--- src/rtl/condicionador_botao_pkg.sv ---
// Shared definitions for the pedestrian button conditioner: FSM state codes,
// default filter/lockout lengths and the press-counter ceiling.
package condicionador_botao_pkg;

   typedef enum logic [1:0] {
      IDLE   = 2'b00,
      FILTRA = 2'b01,
      PRESS  = 2'b10,
      BLOQ   = 2'b11
   } estado_t;

   localparam logic [7:0] DEBOUNCE_DEF = 8'd3;
   localparam logic [7:0] BLOQUEIO_DEF = 8'd4;
   localparam logic [7:0] CONTAGEM_MAX = 8'd255;

endpackage

--- src/rtl/condicionador_botao_sincronizador.sv ---
// Two-flop synchronizer bringing the asynchronous button line into the clk domain.
module sincronizador (
   input  logic clk,
   input  logic rst,
   input  logic d,
   output logic q
);

   logic ff_p0;
   logic ff_p1;

   always_ff @(posedge clk or posedge rst) begin
      if (rst) begin
         ff_p0 <= 1'b0;
         ff_p1 <= 1'b0;
      end else begin
         ff_p0 <= d;
         ff_p1 <= ff_p0;
      end
   end

   assign q = ff_p1;

endmodule

--- src/rtl/condicionador_botao.sv ---
// Pedestrian button conditioner: synchronize, debounce, emit one bt pulse per
// accepted press, then lock out re-triggers for BLOQUEIO cycles after release.
module condicionador_botao
   import condicionador_botao_pkg::*;
#(
   parameter logic [7:0] DEBOUNCE = DEBOUNCE_DEF,
   parameter logic [7:0] BLOQUEIO = BLOQUEIO_DEF
) (
   input  logic       clk,
   input  logic       rst,
   input  logic       bt_raw,
   output logic       bt,
   output logic [7:0] contagem,
   output logic [1:0] estado
);

   function automatic logic [7:0] sat_inc(input logic [7:0] v);
      return (v == CONTAGEM_MAX) ? v : v + 8'd1;
   endfunction

   logic       bt_s;
   estado_t    state;
   logic [7:0] cnt;

   sincronizador u_sinc (
      .clk (clk),
      .rst (rst),
      .d   (bt_raw),
      .q   (bt_s)
   );

   // bt is asserted only on the transition into PRESS, so holding the button
   // keeps the FSM in PRESS without generating further pulses.
   always_ff @(posedge clk or posedge rst) begin
      if (rst) begin
         state    <= IDLE;
         cnt      <= 8'd0;
         bt       <= 1'b0;
         contagem <= 8'd0;
      end else begin
         bt <= 1'b0;
         case (state)
            IDLE: begin
               if (bt_s) begin
                  if (DEBOUNCE == 8'd1) begin
                     state    <= PRESS;
                     cnt      <= 8'd0;
                     bt       <= 1'b1;
                     contagem <= sat_inc(contagem);
                  end else begin
                     state <= FILTRA;
                     cnt   <= 8'd1;
                  end
               end
            end
            FILTRA: begin
               if (!bt_s) begin
                  state <= IDLE;
                  cnt   <= 8'd0;
               end else if (cnt + 8'd1 == DEBOUNCE) begin
                  state    <= PRESS;
                  cnt      <= 8'd0;
                  bt       <= 1'b1;
                  contagem <= sat_inc(contagem);
               end else begin
                  cnt <= cnt + 8'd1;
               end
            end
            PRESS: begin
               if (!bt_s) begin
                  state <= (BLOQUEIO == 8'd0) ? IDLE : BLOQ;
                  cnt   <= 8'd0;
               end
            end
            BLOQ: begin
               if (cnt + 8'd1 == BLOQUEIO) begin
                  state <= IDLE;
                  cnt   <= 8'd0;
               end else begin
                  cnt <= cnt + 8'd1;
               end
            end
            default: begin
               state <= IDLE;
               cnt   <= 8'd0;
            end
         endcase
      end
   end

   assign estado = state;

endmodule

--- config.mk ---
export PLATFORM = ihp-sg13g2
export DESIGN_NAME = condicionador_botao
export DESIGN_NICKNAME = d
export VERILOG_FILES = /design/src/rtl/condicionador_botao_pkg.sv /design/src/rtl/condicionador_botao_sincronizador.sv /design/src/rtl/condicionador_botao.sv
export SDC_FILE = /design/constraint.sdc
export NUM_CORES = 1
export LEC_CHECK = 0
export ABC_AREA = 1
export BUFFER_PORTS_ARGS = -buffer_cell sg13g2_buf_2
export CORE_AREA = 30 30 93 96
export CTS_CLUSTER_DIAMETER = 60
export DETAILED_ROUTE_END_ITERATION = 8
export DIE_AREA = 0 0 123 126
export PLACE_DENSITY = 0.72
export SLEW_MARGIN = 0
export SYNTH_ARGS = -nofsm -noshare
export SYNTH_HDL_FRONTEND = slang
export SYNTH_HIERARCHICAL = 1
export SYNTH_SLANG_ARGS = --single-unit
--- constraint.sdc ---
create_clock -name clk -period 3.2 [get_ports clk]
set_clock_uncertainty 0.05 [all_clocks]
set_input_delay 0.64 -clock clk [delete_from_list [all_inputs] [get_ports clk]]
set_output_delay 0.64 -clock clk [all_outputs]
set_load 0.005 [all_outputs]
# == Word-level counts from Yosys, hierarchy flattened ==
# Index checks and enable logic that the tools add are counted.
# totals
reg_bits,21
inputBits,3
output_inout_bits,11
# op_classes
n_reduce_logical,4
add_sub_neg,2
muxes,15
bitwise,1
eq_ne,10
# op_table
operator,n
$mux 8,5
$pmux 8 s4,1
$add 8x1->8 const B,2
$mux 2,5
$eq 8x2->1 const B,1
$eq 8x3->1 const B,1
$eq 8x8->1 const B,1
$pmux 2 s4,1
$reduce_and 4->1,2
$eq 2x2->1 const B,2
$ne 2x2->1 const B,2
$mux 1,3
$ne 3x3->1 const B,1
$eq 2x1->1 const B,1
$logic_not 2->1,1
$ne 2x1->1 const B,1
$reduce_and 2->1,1
$not 1->1,1

# == Logic depth before layout (Yosys ltp) ==
# Gate-level depths: netlist of the first run.
# logic_depth
depth_word,5
ltp_mapped,14

# == Modules after synthesis ==
# The synthesis of the first run kept the hierarchy.
# modules_own_cells
module,area_per_inst_um2,seq_area_each_um2,n_inst,cells_each
condicionador_botao,1856.1,930.8,1,126
sincronizador,105.2,98.0,1,3

# == Least setup slack after synthesis of the first run ==
# OpenSTA, ideal clock, no wires.
# synth_path
path_kind,register to register
start,reg cnt[0]
end,reg contagem[6]
path_stages_with_launch,13
t_required_ns,3.031
path_buffers,0
path_slack_ns,1.853
arrival_time_ns,1.178
period_less_slack_ns,1.347
setup_ns,0.119
cell_sequence,dfrbpq_1 -> nand2_2 -> nor3_2 -> nand3_1 -> xnor2_1 -> nor2_2 -> nand2_2 -> nor2b_2 -> nand2_2 -> inv_4 -> nand2_2 -> nor2b_1 -> nor2_1
# synth_between
elab_chain_cells,3
# synth_rtl
item,line_no,source
"start, declared",condicionador_botao.sv:23,logic [7:0] cnt;
"start signal, assigned",condicionador_botao.sv:66,cnt <= cnt + 8'd1;
"start signal, assigned",condicionador_botao.sv:80,cnt <= cnt + 8'd1;
$add 8x1->8,condicionador_botao.sv:60,end else if (cnt + 8'd1 == DEBOUNCE) begin
$eq 8x2->1,condicionador_botao.sv:60,
$reduce_and 4->1 (no line),--,
"end signal, assigned",condicionador_botao.sv:49,contagem <= sat_inc(contagem);
"end signal, assigned",condicionador_botao.sv:64,contagem <= sat_inc(contagem);
"end, declared",condicionador_botao.sv:13,"output logic [7:0] contagem,"
# Every way passes these cells.
# A chain may end at the register's enable or synchronous reset.

# == Final worst setup path of the first run ==
# Ends and elaborated chain as after synthesis.

==> results.ini, run 1 <==
[layout]
seq_area_um2 = 1029
final_nets = 155
multi_input_area_um2 = 832.8
synthToLayoutAreaGrowth_pct = 10.27
utilization_pct = 53.94
fin_area_um2 = 2163
antenna_cells = 0
drive_gt1_share_pct = 18.30
n_fill_cell = 243

[placed_design]
dp_hpwl_mm = 2.382
place_area_um2 = 2101
place.gp.congestion = 0.4865
io_buffer_count = 13

[clock_tree]
htreeDepth = 2
ctsResizeCount = 0
cts_tree = built
cts_sinks = 21
hold_buffers = 0
cts-root-buf = buf_2
cts.reportedPaths.clkPinSlew_ns = 0.07
cts_buffers = 5
post-cts-setup-buffers = 0
clock_latency_ns = 0.20
max-clock-path-buffers = 2

[grt]
grtUsagemetal3_pct = 4.435
grt_usage_pct = 2.848
grt_max_degree = 9
grt_first_pass_wirelength_mm = 4.953
grt_antenna_before_repair = 0
grt_busiest_layer = Metal2
overflow = 0
grt_pass1_vias = 895
use_metal4_pct = 0.2390
gr-usage-metal2_pct = 7.081

[drt]
via_per_inst = 5.562
routed_wl_mm = 2.998
antenna_left = 0
routedWlPerCell_um = 19.59
drtIter0Drc = 35
first_pass_iters = 4
vias = 851
drc = 0

[sta]
hold_viol = 0
rsz0062_at_grt = no
slew_headroom_pct = 89.27
drv_fanout = 0
holdWs_ns = 0.1603
period_share_pct = 51.82
worstMarginPinSlew_ns = 0.2692
fin_tns_setup_ns = 0
fin_crit_ns = 1.658
fmax_ghz = 0.6031
finalSetupViolations = 0
drv_slew = 0

[synth]
ys_ff_latch = 21
synthesis.area_um2 = 1961
syn_avg_cell_area_um2 = 15.20
synth.distinct_cells = 22
syn-num-nets = 132
synthCells = 129
yosysSeqAreaShare_pct = 52.45
yosysWarnings = 4

[flow_run]
maxCapViolCount = 0

[die]
die-width_um = 123
core_um2 = 4010
start_util_pct = 48.91
die-area_um2 = 15500
ios = 14
rows = 17
die_y_um = 126
tap_cells = 0

[worst_setup_path]
r2r-start = cnt[0]
worstRegToRegCells = 14
rr_endpoint = contagem[6]
crit_required_ns = 3.24
critPathKind = flop to flop
cp_slowest_cell = dfrbpq_1
critPathMaxFanout = 7
crit_path_start = cnt[0]
critPathCaptureType = flop
rrSetupSlack_ns = 1.54
critPathArrivalTime_ns = 1.70
cp_common_cell = nand2_2
critPathLaunchType = flop
worstPathCellList = nand2_2, nor3_2, nand3_1, nor2_1, nand2_1, nand2_1, nand2_2, nor2b_2, nand2_2, inv_4, buf_1, nand2_2, nor2b_1, nor2_1
critical-path-max-stage-delay_ns = 0.24

[hold_path]
hold_path_class = flop to flop
worst_hold_path.endpoint = u_sinc/q
min_path_cells = 0
hold_start = u_sinc/ff_p0

[run_status]
outcome = complete, no violations

[power]
p_leak_nw = 120.5
total_power_uw = 659.1
power_density_nw_per_um2 = 304.7
vdd_ir_drop_max_mv = 1.880

[layout make-up]
class	instances	share of cell area, %
flip-flops and latches	21	47.57
clock inverters	3	0.7550
clock buffers	5	2.097
repair buffers	16	6.460
inverters	17	4.614
multi-input cells	91	38.51
[cell usage in the layout (no fill, tap or decap), drive strengths merged, types with 3 or more instances in the layout]
cell type  count
a21oi          6
buf           21
dfrbpq        21
inv           20
nand2         37
nand3         10
nor2           8
nor2b          5
nor3           4
o21ai          7
xnor2          6
xor2           3
[cells in the mapped netlist (all sizes together)]
master  number  area share [%]
a21o         1            0.65
a21oi        6             2.8
and2         1            0.46
dfrbpq      21              52
inv         17             5.1
nand2       37              15
nand2b       1            0.46
nand3       10             4.6
nand4        1            0.56
nor2         8             3.1
nor2b        5             2.5
nor3         4             2.2
nor4         1            0.56
o21ai        7             3.2
xnor2        6             4.4
xor2         3             2.2
[critical path: cells and delay by family (launching register included)]
family,cells,cell delay [ns]
buf+inv,2,0.16
simple gates,12,1.09
flops,1,0.24
[metal layers]
layer   wire length, µm  part of all wire [%]
Metal2             1642                    55
Metal3             1248                    42
Metal4              107                   3.6
Metal5                0                     0
[stage by stage]
step	cells	setup WS [ns]
after floorplan	129	1.853
after global placement	145	1.643
after CTS	153	1.539
after global routing	153	1.363
final	153	1.542
after detailed placement	145	1.565
[cell families (layout without fill, tap and decap cells)]
group                     Yosys count  count (layout)  synth area share, %
DFF                                21              21                52.45
xor gates and xnor gates            9               9                6.660
and+or+nand+nor                    68              68                29.14
buffers and inverters              17              41                5.088
AOI/OAI and AO/OA                  14              14                6.660
[sequential cells by signal, summed over array words and instances (netlist names)]
name,count
u_sinc/q,1
bt,1
cnt,8
u_sinc/ff_p0,1
estado,2
contagem,8
[where the power goes]
| part | internal [mW] | switching [mW] | total [mW] |
|---|---|---|---|
| combinational | 0.0556 | 0.0739 | 0.130 |
| clock | 0.0340 | 0.0568 | 0.0909 |
| sequential | 0.410 | 0.0285 | 0.439 |
[worst max-delay path by stage]
stage	endpoint	depth (start not counted)
after floorplan	contagem[6]	12
after global placement	contagem[6]	13
after detailed placement	contagem[6]	14
after CTS	contagem[6]	14
after global routing	contagem[0]	13
final	contagem[6]	14
(Power assumes the default switching activity.)
==> inputs of run 2 (changes only) <==
Settings changed: ABC_AREA 1 to 0, CORE_AREA 30 30 93 96 to not set, CORE_MARGIN set to 30, CORE_UTILIZATION set to 51, DIE_AREA 0 0 123 126 to not set, PLACE_DENSITY 0.72 to 0.76.
Clock period 3.2 ns to 1.5 ns, I/O delays scaled along.
==> run 2 against run 1 <==
  * Fmax grew 32%
  * Synthesized cell count shrank 8.5%
  * Setup slack lost 1.3 ns
  * Via count grew 3.3%
  * Critical path depth shrank 9
  * First-iteration DRC count grew 80%
  * Largest cell class unchanged
  * Die area shrank 2.3%
  * Power grew 130%
  * Count of clock-buffer cells in the layout is the same
  * Sequential share of layout area shrank 0.59 points
  * Critical path type unchanged
  * Critical endpoint is now contagem[4]
==> results.ini, run 2 <==
[layout]
synthToLayoutAreaGrowth_pct = 7.961
final_nets = 143  ; -7.7%
multi_input_area_um2 = 880.0  ; +5.7%
utilization_pct = 58.03  ; +4.1 points
layout_commonest_cell = dfrbpq_1
fin_area_um2 = 2190  ; +1.3%
seq_area_um2 = 1029  ; unchanged
n_fill_cell = 214  ; -12%
drive_gt1_share_pct = 15.60  ; -2.7 points
antenna_cells = 0  ; unchanged
mostFrequentLayoutCells = 21 x dfrbpq_1, 18 x buf_2, 11 x inv_1, 10 x nor2_1, 8 x a21oi_1

[drt]
routedWlPerCell_um = 23.40  ; +19%
via_per_inst = 6.234  ; +12%
vias = 879  ; +3.3%
drc = 0  ; unchanged
antenna_left = 0  ; unchanged
drtIter0Drc = 63  ; +80%
routed_wl_mm = 3.299  ; +10%
first_pass_iters = 4  ; unchanged

[synth]
synth.most_common_cell = dfrbpq_1
synth_comb_area_leader = simple AND/OR/NAND/NOR gates
synth.distinct_cells = 29  ; +32%
syn-num-nets = 121  ; -8.3%
synth_flop_cell = dfrbpq_1
synth_area_leader_cell = dfrbpq_1
yosysWarnings = 4  ; unchanged
muxShareOfSynthArea_pct = 1.789  ; +1.8 points
synthesis.area_um2 = 2028  ; +3.4%
synth_xor_xnor_area_share_pct = 5.725  ; -0.94 points
synth_compound_area_share_pct = 11.09  ; +4.4 points
yosysSeqAreaShare_pct = 50.72  ; -1.7 points
synth-simple-area-share_pct = 24.78  ; -4.4 points
yosys-top-cells-area = dfrbpq_1 51%, a21oi_1 3.6%, nor2_1 3.6%
synthCells = 118  ; -8.5%
syn_avg_cell_area_um2 = 17.19  ; +13%
ys_ff_latch = 21  ; unchanged
synth_top_area_share_pct = 50.72  ; -1.7 points
synth_common_cells = 21 x dfrbpq_1, 10 x nor2_1, 8 x a21oi_1, 8 x inv_1, 7 x and2_1

[flow_run]
maxCapViolCount = 0  ; unchanged

[power]
vdd_ir_drop_max_mv = 5.061  ; +170%
clockPowerShare_pct = 12.8  ; -1.0 points
p_int_mw = 1.092  ; +120%
p_switching_uw = 401.8  ; +150%
swShare_pct = 26.89  ; +2.7 points
combPwrFrac_pct = 24.7  ; +5.0 points
power_density_nw_per_um2 = 682.4  ; +120%
seq_power_share_pct = 62.5  ; -4.1 points
p_leak_nw = 106.9  ; -11%

[worst_setup_path]
crit_path_start = cnt[2]
critPathKind = flop to flop
critPathLaunchType = flop
critPathArrivalTime_ns = 1.29  ; -0.41 ns
rr_endpoint = contagem[4]
crit_required_ns = 1.53  ; -1.71 ns
critPathMaxFanout = 7  ; unchanged
endpoint = contagem[4]
rrSetupSlack_ns = 0.24  ; -1.30 ns
r2r-start = cnt[2]
critPathCaptureType = flop
worstRegToRegCells = 5  ; -9

[clock_tree]
ctsResizeCount = 0  ; unchanged
max-clock-path-buffers = 2  ; unchanged
htreeDepth = 2  ; unchanged
cts.reportedPaths.clkPinSlew_ns = 0.07  ; about the same
cts-root-buf = buf_2
hold_buffers = 0  ; unchanged
cts_tree = built
post-cts-setup-buffers = 0  ; unchanged
clock_latency_ns = 0.20  ; about the same
cts_sinks = 21  ; unchanged
cts_buffers = 5  ; unchanged

[hold_path]
hold_path_class = input pin to flop

[die]
die-width_um = 123.1  ; about the same
tap_cells = 0  ; unchanged
core_um2 = 3774  ; -5.9%
ios = 14  ; unchanged
start_util_pct = 53.75  ; +4.8 points
rows = 16  ; -1
die_y_um = 123.1  ; -2.3%
die-area_um2 = 15150  ; -2.3%

[grt]
grt_busiest_layer = Metal2
grt_max_degree = 9  ; unchanged
grt_antenna_before_repair = 0  ; unchanged
use_metal4_pct = 0.08894  ; -0.15 points
grt_first_pass_wirelength_mm = 5.364  ; +8.3%
grtUsagemetal3_pct = 4.645  ; +0.21 points
overflow = 0  ; unchanged
gr-usage-metal2_pct = 8.242  ; +1.2 points
grt_usage_pct = 3.138  ; +0.29 points
grt_pass1_vias = 891  ; -0.45%

[sta]
fin_crit_ns = 1.256  ; -0.4021 ns
drv_slew = 0  ; unchanged
drv_fanout = 0  ; unchanged
fin_tns_setup_ns = 0  ; unchanged
worstMarginPinSlew_ns = 0.3573  ; +0.08813 ns
fmax_ghz = 0.7961  ; +32%
holdWs_ns = 0.1358  ; -0.02457 ns
hold_viol = 0  ; unchanged
slew_headroom_pct = 85.75  ; -3.5 points
rsz0062_at_grt = no
worst_slack_ns = 0.2439  ; -1.298 ns
period_share_pct = 83.74  ; +32 points
finalSetupViolations = 0  ; unchanged

[placed_design]
place_area_um2 = 2128  ; +1.3%
dp_hpwl_mm = 2.483  ; +4.2%
place_ws_ns = 0.2598  ; -1.305 ns
io_buffer_count = 13  ; unchanged
place.gp.congestion = 0.4828  ; -0.76%

[run_status]
outcome = complete, no violations

## run 2: critical path: stages, from the launching register on
cell      delay [ns]
dfrbpq_1        0.26
and4_2          0.23
a21oi_2         0.11
nor3_2          0.21
nand4_1         0.17
xnor2_1         0.11
## run 2: cell families after synthesis
logic type,Yosys count
AND/OR/NAND/NOR,52
AO/OA/AOI/OAI,21
flip-flops,21
buffers and inverters,14
XOR/XNOR,8
multiplexers,2
## run 2: area by class of cell
| class | count | share of cell area (%) |
|---|---|---|
| flip-flops and latches | 21 | 46.98 |
| clock buffers | 5 | 2.071 |
| multi-input cells | 83 | 40.18 |
| clock inverters | 3 | 0.7457 |
| repair buffers | 20 | 7.705 |
| inverters | 9 | 2.320 |
## run 2: through the flow
| stage | cells | power (mW) |
|---|---|---|
| 6_report | 141 | 1.494 |
| 4_1_cts | 141 | 1.507 |
| 3_5_place_dp | 133 | 1.314 |
| 3_3_place_gp | 133 | 1.310 |
| 2_1_floorplan | 118 | 1.206 |
| 5_1_grt | 141 | 1.577 |
## run 2: how the worst min path moves through the flow
stage	start	to	slack, ns	cells past startpoint
after floorplan	u_sinc/ff_p0	u_sinc/q	0.13	0
after global placement	u_sinc/ff_p0	u_sinc/q	0.14	0
after detailed placement	u_sinc/ff_p0	u_sinc/q	0.14	0
after CTS	bt_raw	u_sinc/ff_p0	0.12	1
after global routing	bt_raw	u_sinc/ff_p0	0.1	1
final	bt_raw	u_sinc/ff_p0	0.14	1
## run 2: routing by layer
layer	wire (µm)	part of all wire [%]
Metal2	1818	55
Metal3	1405	43
Metal4	76	2.3
Metal5	0	0
## run 2: power groups by stage
stage / registers, mW / clock network, mW / logic (mW)
after global routing: 0.942 / 0.226 / 0.409
after detailed placement: 0.949 / 0 / 0.365
after floorplan: 0.927 / 0 / 0.279
after global placement: 0.944 / 0 / 0.366
final: 0.934 / 0.191 / 0.369
after CTS: 0.933 / 0.203 / 0.371
==> inputs of run 3 (changes only) <==
Settings changed: ABC_AREA 0 to 1, CORE_AREA set to 30 30 93 96, CORE_MARGIN 30 to not set, CORE_UTILIZATION 51 to not set, DIE_AREA set to 0 0 123 126, PLACE_DENSITY 0.76 to 0.72.
Clock period 1.5 ns to 1.3 ns, I/O delays scaled along.
==> run 3 against run 2 <==
  * Global-route usage is essentially flat
  * Hold slack got worse by 0.036 ns
  * Count of clock-buffer cells in the layout unchanged
  * Core utilization rose by 1.9 points
  * The flow now finishes with violations (setup timing)
  * Combinational power grew 15%
  * Highest routed layer unchanged
  * Register-to-register slack got worse by 0.38 ns
  * Sequential share of layout area is 4.0 points lower
  * Setup slack worse by 0.38 ns
  * Fmax shrank 12%
  * Power is 14% higher
  * First-iteration DRC count decreased by 43%
==> results.ini, run 3 (synthesized netlist as in run 1, its figures left out) <==
[grt]
grt_usage_pct = 3.131  ; -0.0072 points
overflow = 0  ; unchanged
grt_max_degree = 9  ; unchanged
grt_antenna_before_repair = 0  ; unchanged
grt_first_pass_wirelength_mm = 5.522  ; +2.9%
grt_pass1_vias = 929  ; +4.3%

[worst_setup_path]
cp_slowest_cell = dfrbpq_2
critical-path-max-stage-delay_ns = 0.21  ; -0.05 ns
rrSetupSlack_ns = -0.13  ; -0.38 ns
crit_buf_inv = 1  ; +1
rr_endpoint = contagem[6]
critPathKind = flop to flop
critPathArrivalTime_ns = 1.46  ; +0.17 ns
critPathCaptureType = flop
critPathMaxFanout = 7  ; unchanged
critPathLaunchType = flop
r2r-start = cnt[1]
worstPathCellList = nand2_2, nor3_2, nand3_1, xnor2_1, nor2_2, nand2_2, nor2b_2, nand2_2, inv_4, nand2_2, nor2b_1, nor2_1
worstRegToRegCells = 12  ; +7
crit_cells = 12  ; +7
crit_required_ns = 1.33  ; -0.20 ns
cp_common_cell = nand2_2
crit_family = simple AND/OR/NAND/NOR gates

[clock_tree]
cts_tree = built
cts_sinks = 21  ; unchanged
max-clock-path-buffers = 2  ; unchanged
cts.reportedPaths.clkPinSlew_ns = 0.07  ; about the same
htreeDepth = 2  ; unchanged
cts-root-buf = buf_2
cts_buffers = 5  ; unchanged
clock_latency_ns = 0.19  ; about the same
hold_buffers = 0  ; unchanged

[sta]
finalSetupViolations = 13  ; +13
hold_viol = 0  ; unchanged
fin_tns_setup_ns = -1.259  ; -1.259 ns
drv_fanout = 0  ; unchanged
holdWs_ns = 0.09959  ; -0.03616 ns
period_share_pct = 110.3  ; +27 points
rsz0062_at_grt = yes
worstMarginPinSlew_ns = 0.2816  ; -0.07570 ns
fin_crit_ns = 1.433  ; +0.1774 ns
slew_headroom_pct = 88.77  ; +3.0 points
drv_slew = 0  ; unchanged
worst_slack_ns = -0.1335  ; -0.3774 ns
fmax_ghz = 0.6976  ; -12%

[drt]
drc = 0  ; unchanged
via_per_inst = 5.408  ; -13%
antenna_left = 0  ; unchanged
route.metal3.wl_mm = 1.355  ; -3.6%
wl_metal4_um = 144  ; +89%
wl_metal2_mm = 1.982  ; +9.0%
drtIter0Drc = 36  ; -43%
routedWlPerCell_um = 19.45  ; -17%
first_pass_iters = 4  ; unchanged
vias = 968  ; +10%
routed_wl_mm = 3.482  ; +5.5%

[die]
die-area_um2 = 15500  ; +2.3%
core_um2 = 4010  ; +6.2%
die_y_um = 126  ; +2.4%
ios = 14  ; unchanged
start_util_pct = 48.91  ; -4.8 points
tap_cells = 0  ; unchanged
die-width_um = 123  ; about the same
rows = 17  ; +1

[hold_path]
hold_start = bt_raw
worst_hold_path.endpoint = u_sinc/ff_p0
min_path_cells = 1  ; unchanged
hold_path_class = input pin to flop

[power]
p_int_mw = 1.282  ; +17%
combPwrFrac_pct = 24.9  ; +0.2 points
seq_power_share_pct = 61.9  ; -0.6 points
vdd_ir_drop_max_mv = 8.496  ; +68%
p_switching_uw = 423.9  ; +5.5%
p_leak_nw = 109.8  ; +2.7%
power_density_nw_per_um2 = 710.1  ; +4.1%
swShare_pct = 24.85  ; -2.0 points
clockPowerShare_pct = 13.2  ; +0.4 points

[placed_design]
place.gp.congestion = 0.4851  ; +0.48%
io_buffer_count = 13  ; unchanged
place_area_um2 = 2241  ; +5.3%
dp_hpwl_mm = 2.653  ; +6.8%

[layout]
fin_area_um2 = 2402  ; +9.7%
antenna_cells = 0  ; unchanged
multi_input_area_um2 = 854.6  ; -2.9%
final_nets = 181  ; +27%
drive_gt1_share_pct = 23.46  ; +7.9 points
n_fill_cell = 227  ; +6.1%
seq_area_um2 = 1032  ; +0.35%
layout_commonest_cell = nand2_1
synthToLayoutAreaGrowth_pct = 22.48
mostFrequentLayoutCells = 29 x nand2_1, 25 x buf_1, 21 x buf_2, 19 x dfrbpq_1, 16 x inv_1
utilization_pct = 59.91  ; +1.9 points

[flow_run]
maxCapViolCount = 0  ; unchanged

[run_status]
failed_checks = setup timing
outcome = finished with violations

## run 3: cell types whose count changed in the layout (fill, tap and decap cells not counted), sizes merged, moves of 3 or more
| cell | previous run | this run |
|---|---|---|
| and4 | 4 | 0 |
| nand2 | 6 | 37 |
| buf | 25 | 47 |
| and2 | 7 | 1 |
| a221oi | 3 | 0 |
| nor2b | 2 | 5 |
| inv | 12 | 20 |
| nand3 | 5 | 10 |
| a21oi | 9 | 6 |
## run 3: worst max-delay path by stage
| stage | startpoint | to | slack (ns) |
|---|---|---|---|
| 2_1_floorplan | cnt[0] | contagem[6] | -0.02 |
| 3_3_place_gp | cnt[0] | estado[1] | 0.01 |
| 3_5_place_dp | cnt[3] | contagem[6] | -0.05 |
| 4_1_cts | cnt[0] | contagem[1] | -0.07 |
| 5_1_grt | cnt[1] | contagem[2] | -0.25 |
| 6_report | cnt[1] | contagem[6] | -0.13 |
## run 3: power groups by stage
stage	clock, mW	combinational, mW	sequential [mW]
global route	0.260	0.483	1.06
global placement	0	0.385	1.07
finish	0.225	0.424	1.06
detailed placement	0	0.392	1.07
floorplan	0	0.218	1.09
CTS	0.235	0.406	1.05
## run 3: what timing repair did
item | CTS | global route
pin swaps | 3 | 10
setup buffers | 5 | 3
setup endpoints to repair | 12 | 14
resized for setup | 5 | 5
## run 3: per-stage QoR
stage	instances	setup WS [ns]	power, mW
6_report	179	-0.1335	1.706
5_1_grt	179	-0.2475	1.805
4_1_cts	176	-0.07011	1.695
3_5_place_dp	163	-0.04844	1.464
3_3_place_gp	163	0.01068	1.451
2_1_floorplan	129	-0.02445	1.307
## run 3: layout make-up
cell class              instances  area share [%]
flip-flops and latches         21           42.98
clock inverters                 3          0.6798
inverters                      17           4.305
multi-input cells              91           35.57
repair buffers                 42           14.58
clock buffers                   5           1.888
## run 3: routing by layer
metal | up-vias | share of wire, % | global-route usage, %
Metal1 | 524 | - | -
Metal2 | 423 | 57 | 8.276
Metal3 | 21 | 39 | 4.705
Metal4 | 0 | 4.1 | 0
Metal5 | - | 0 | 0
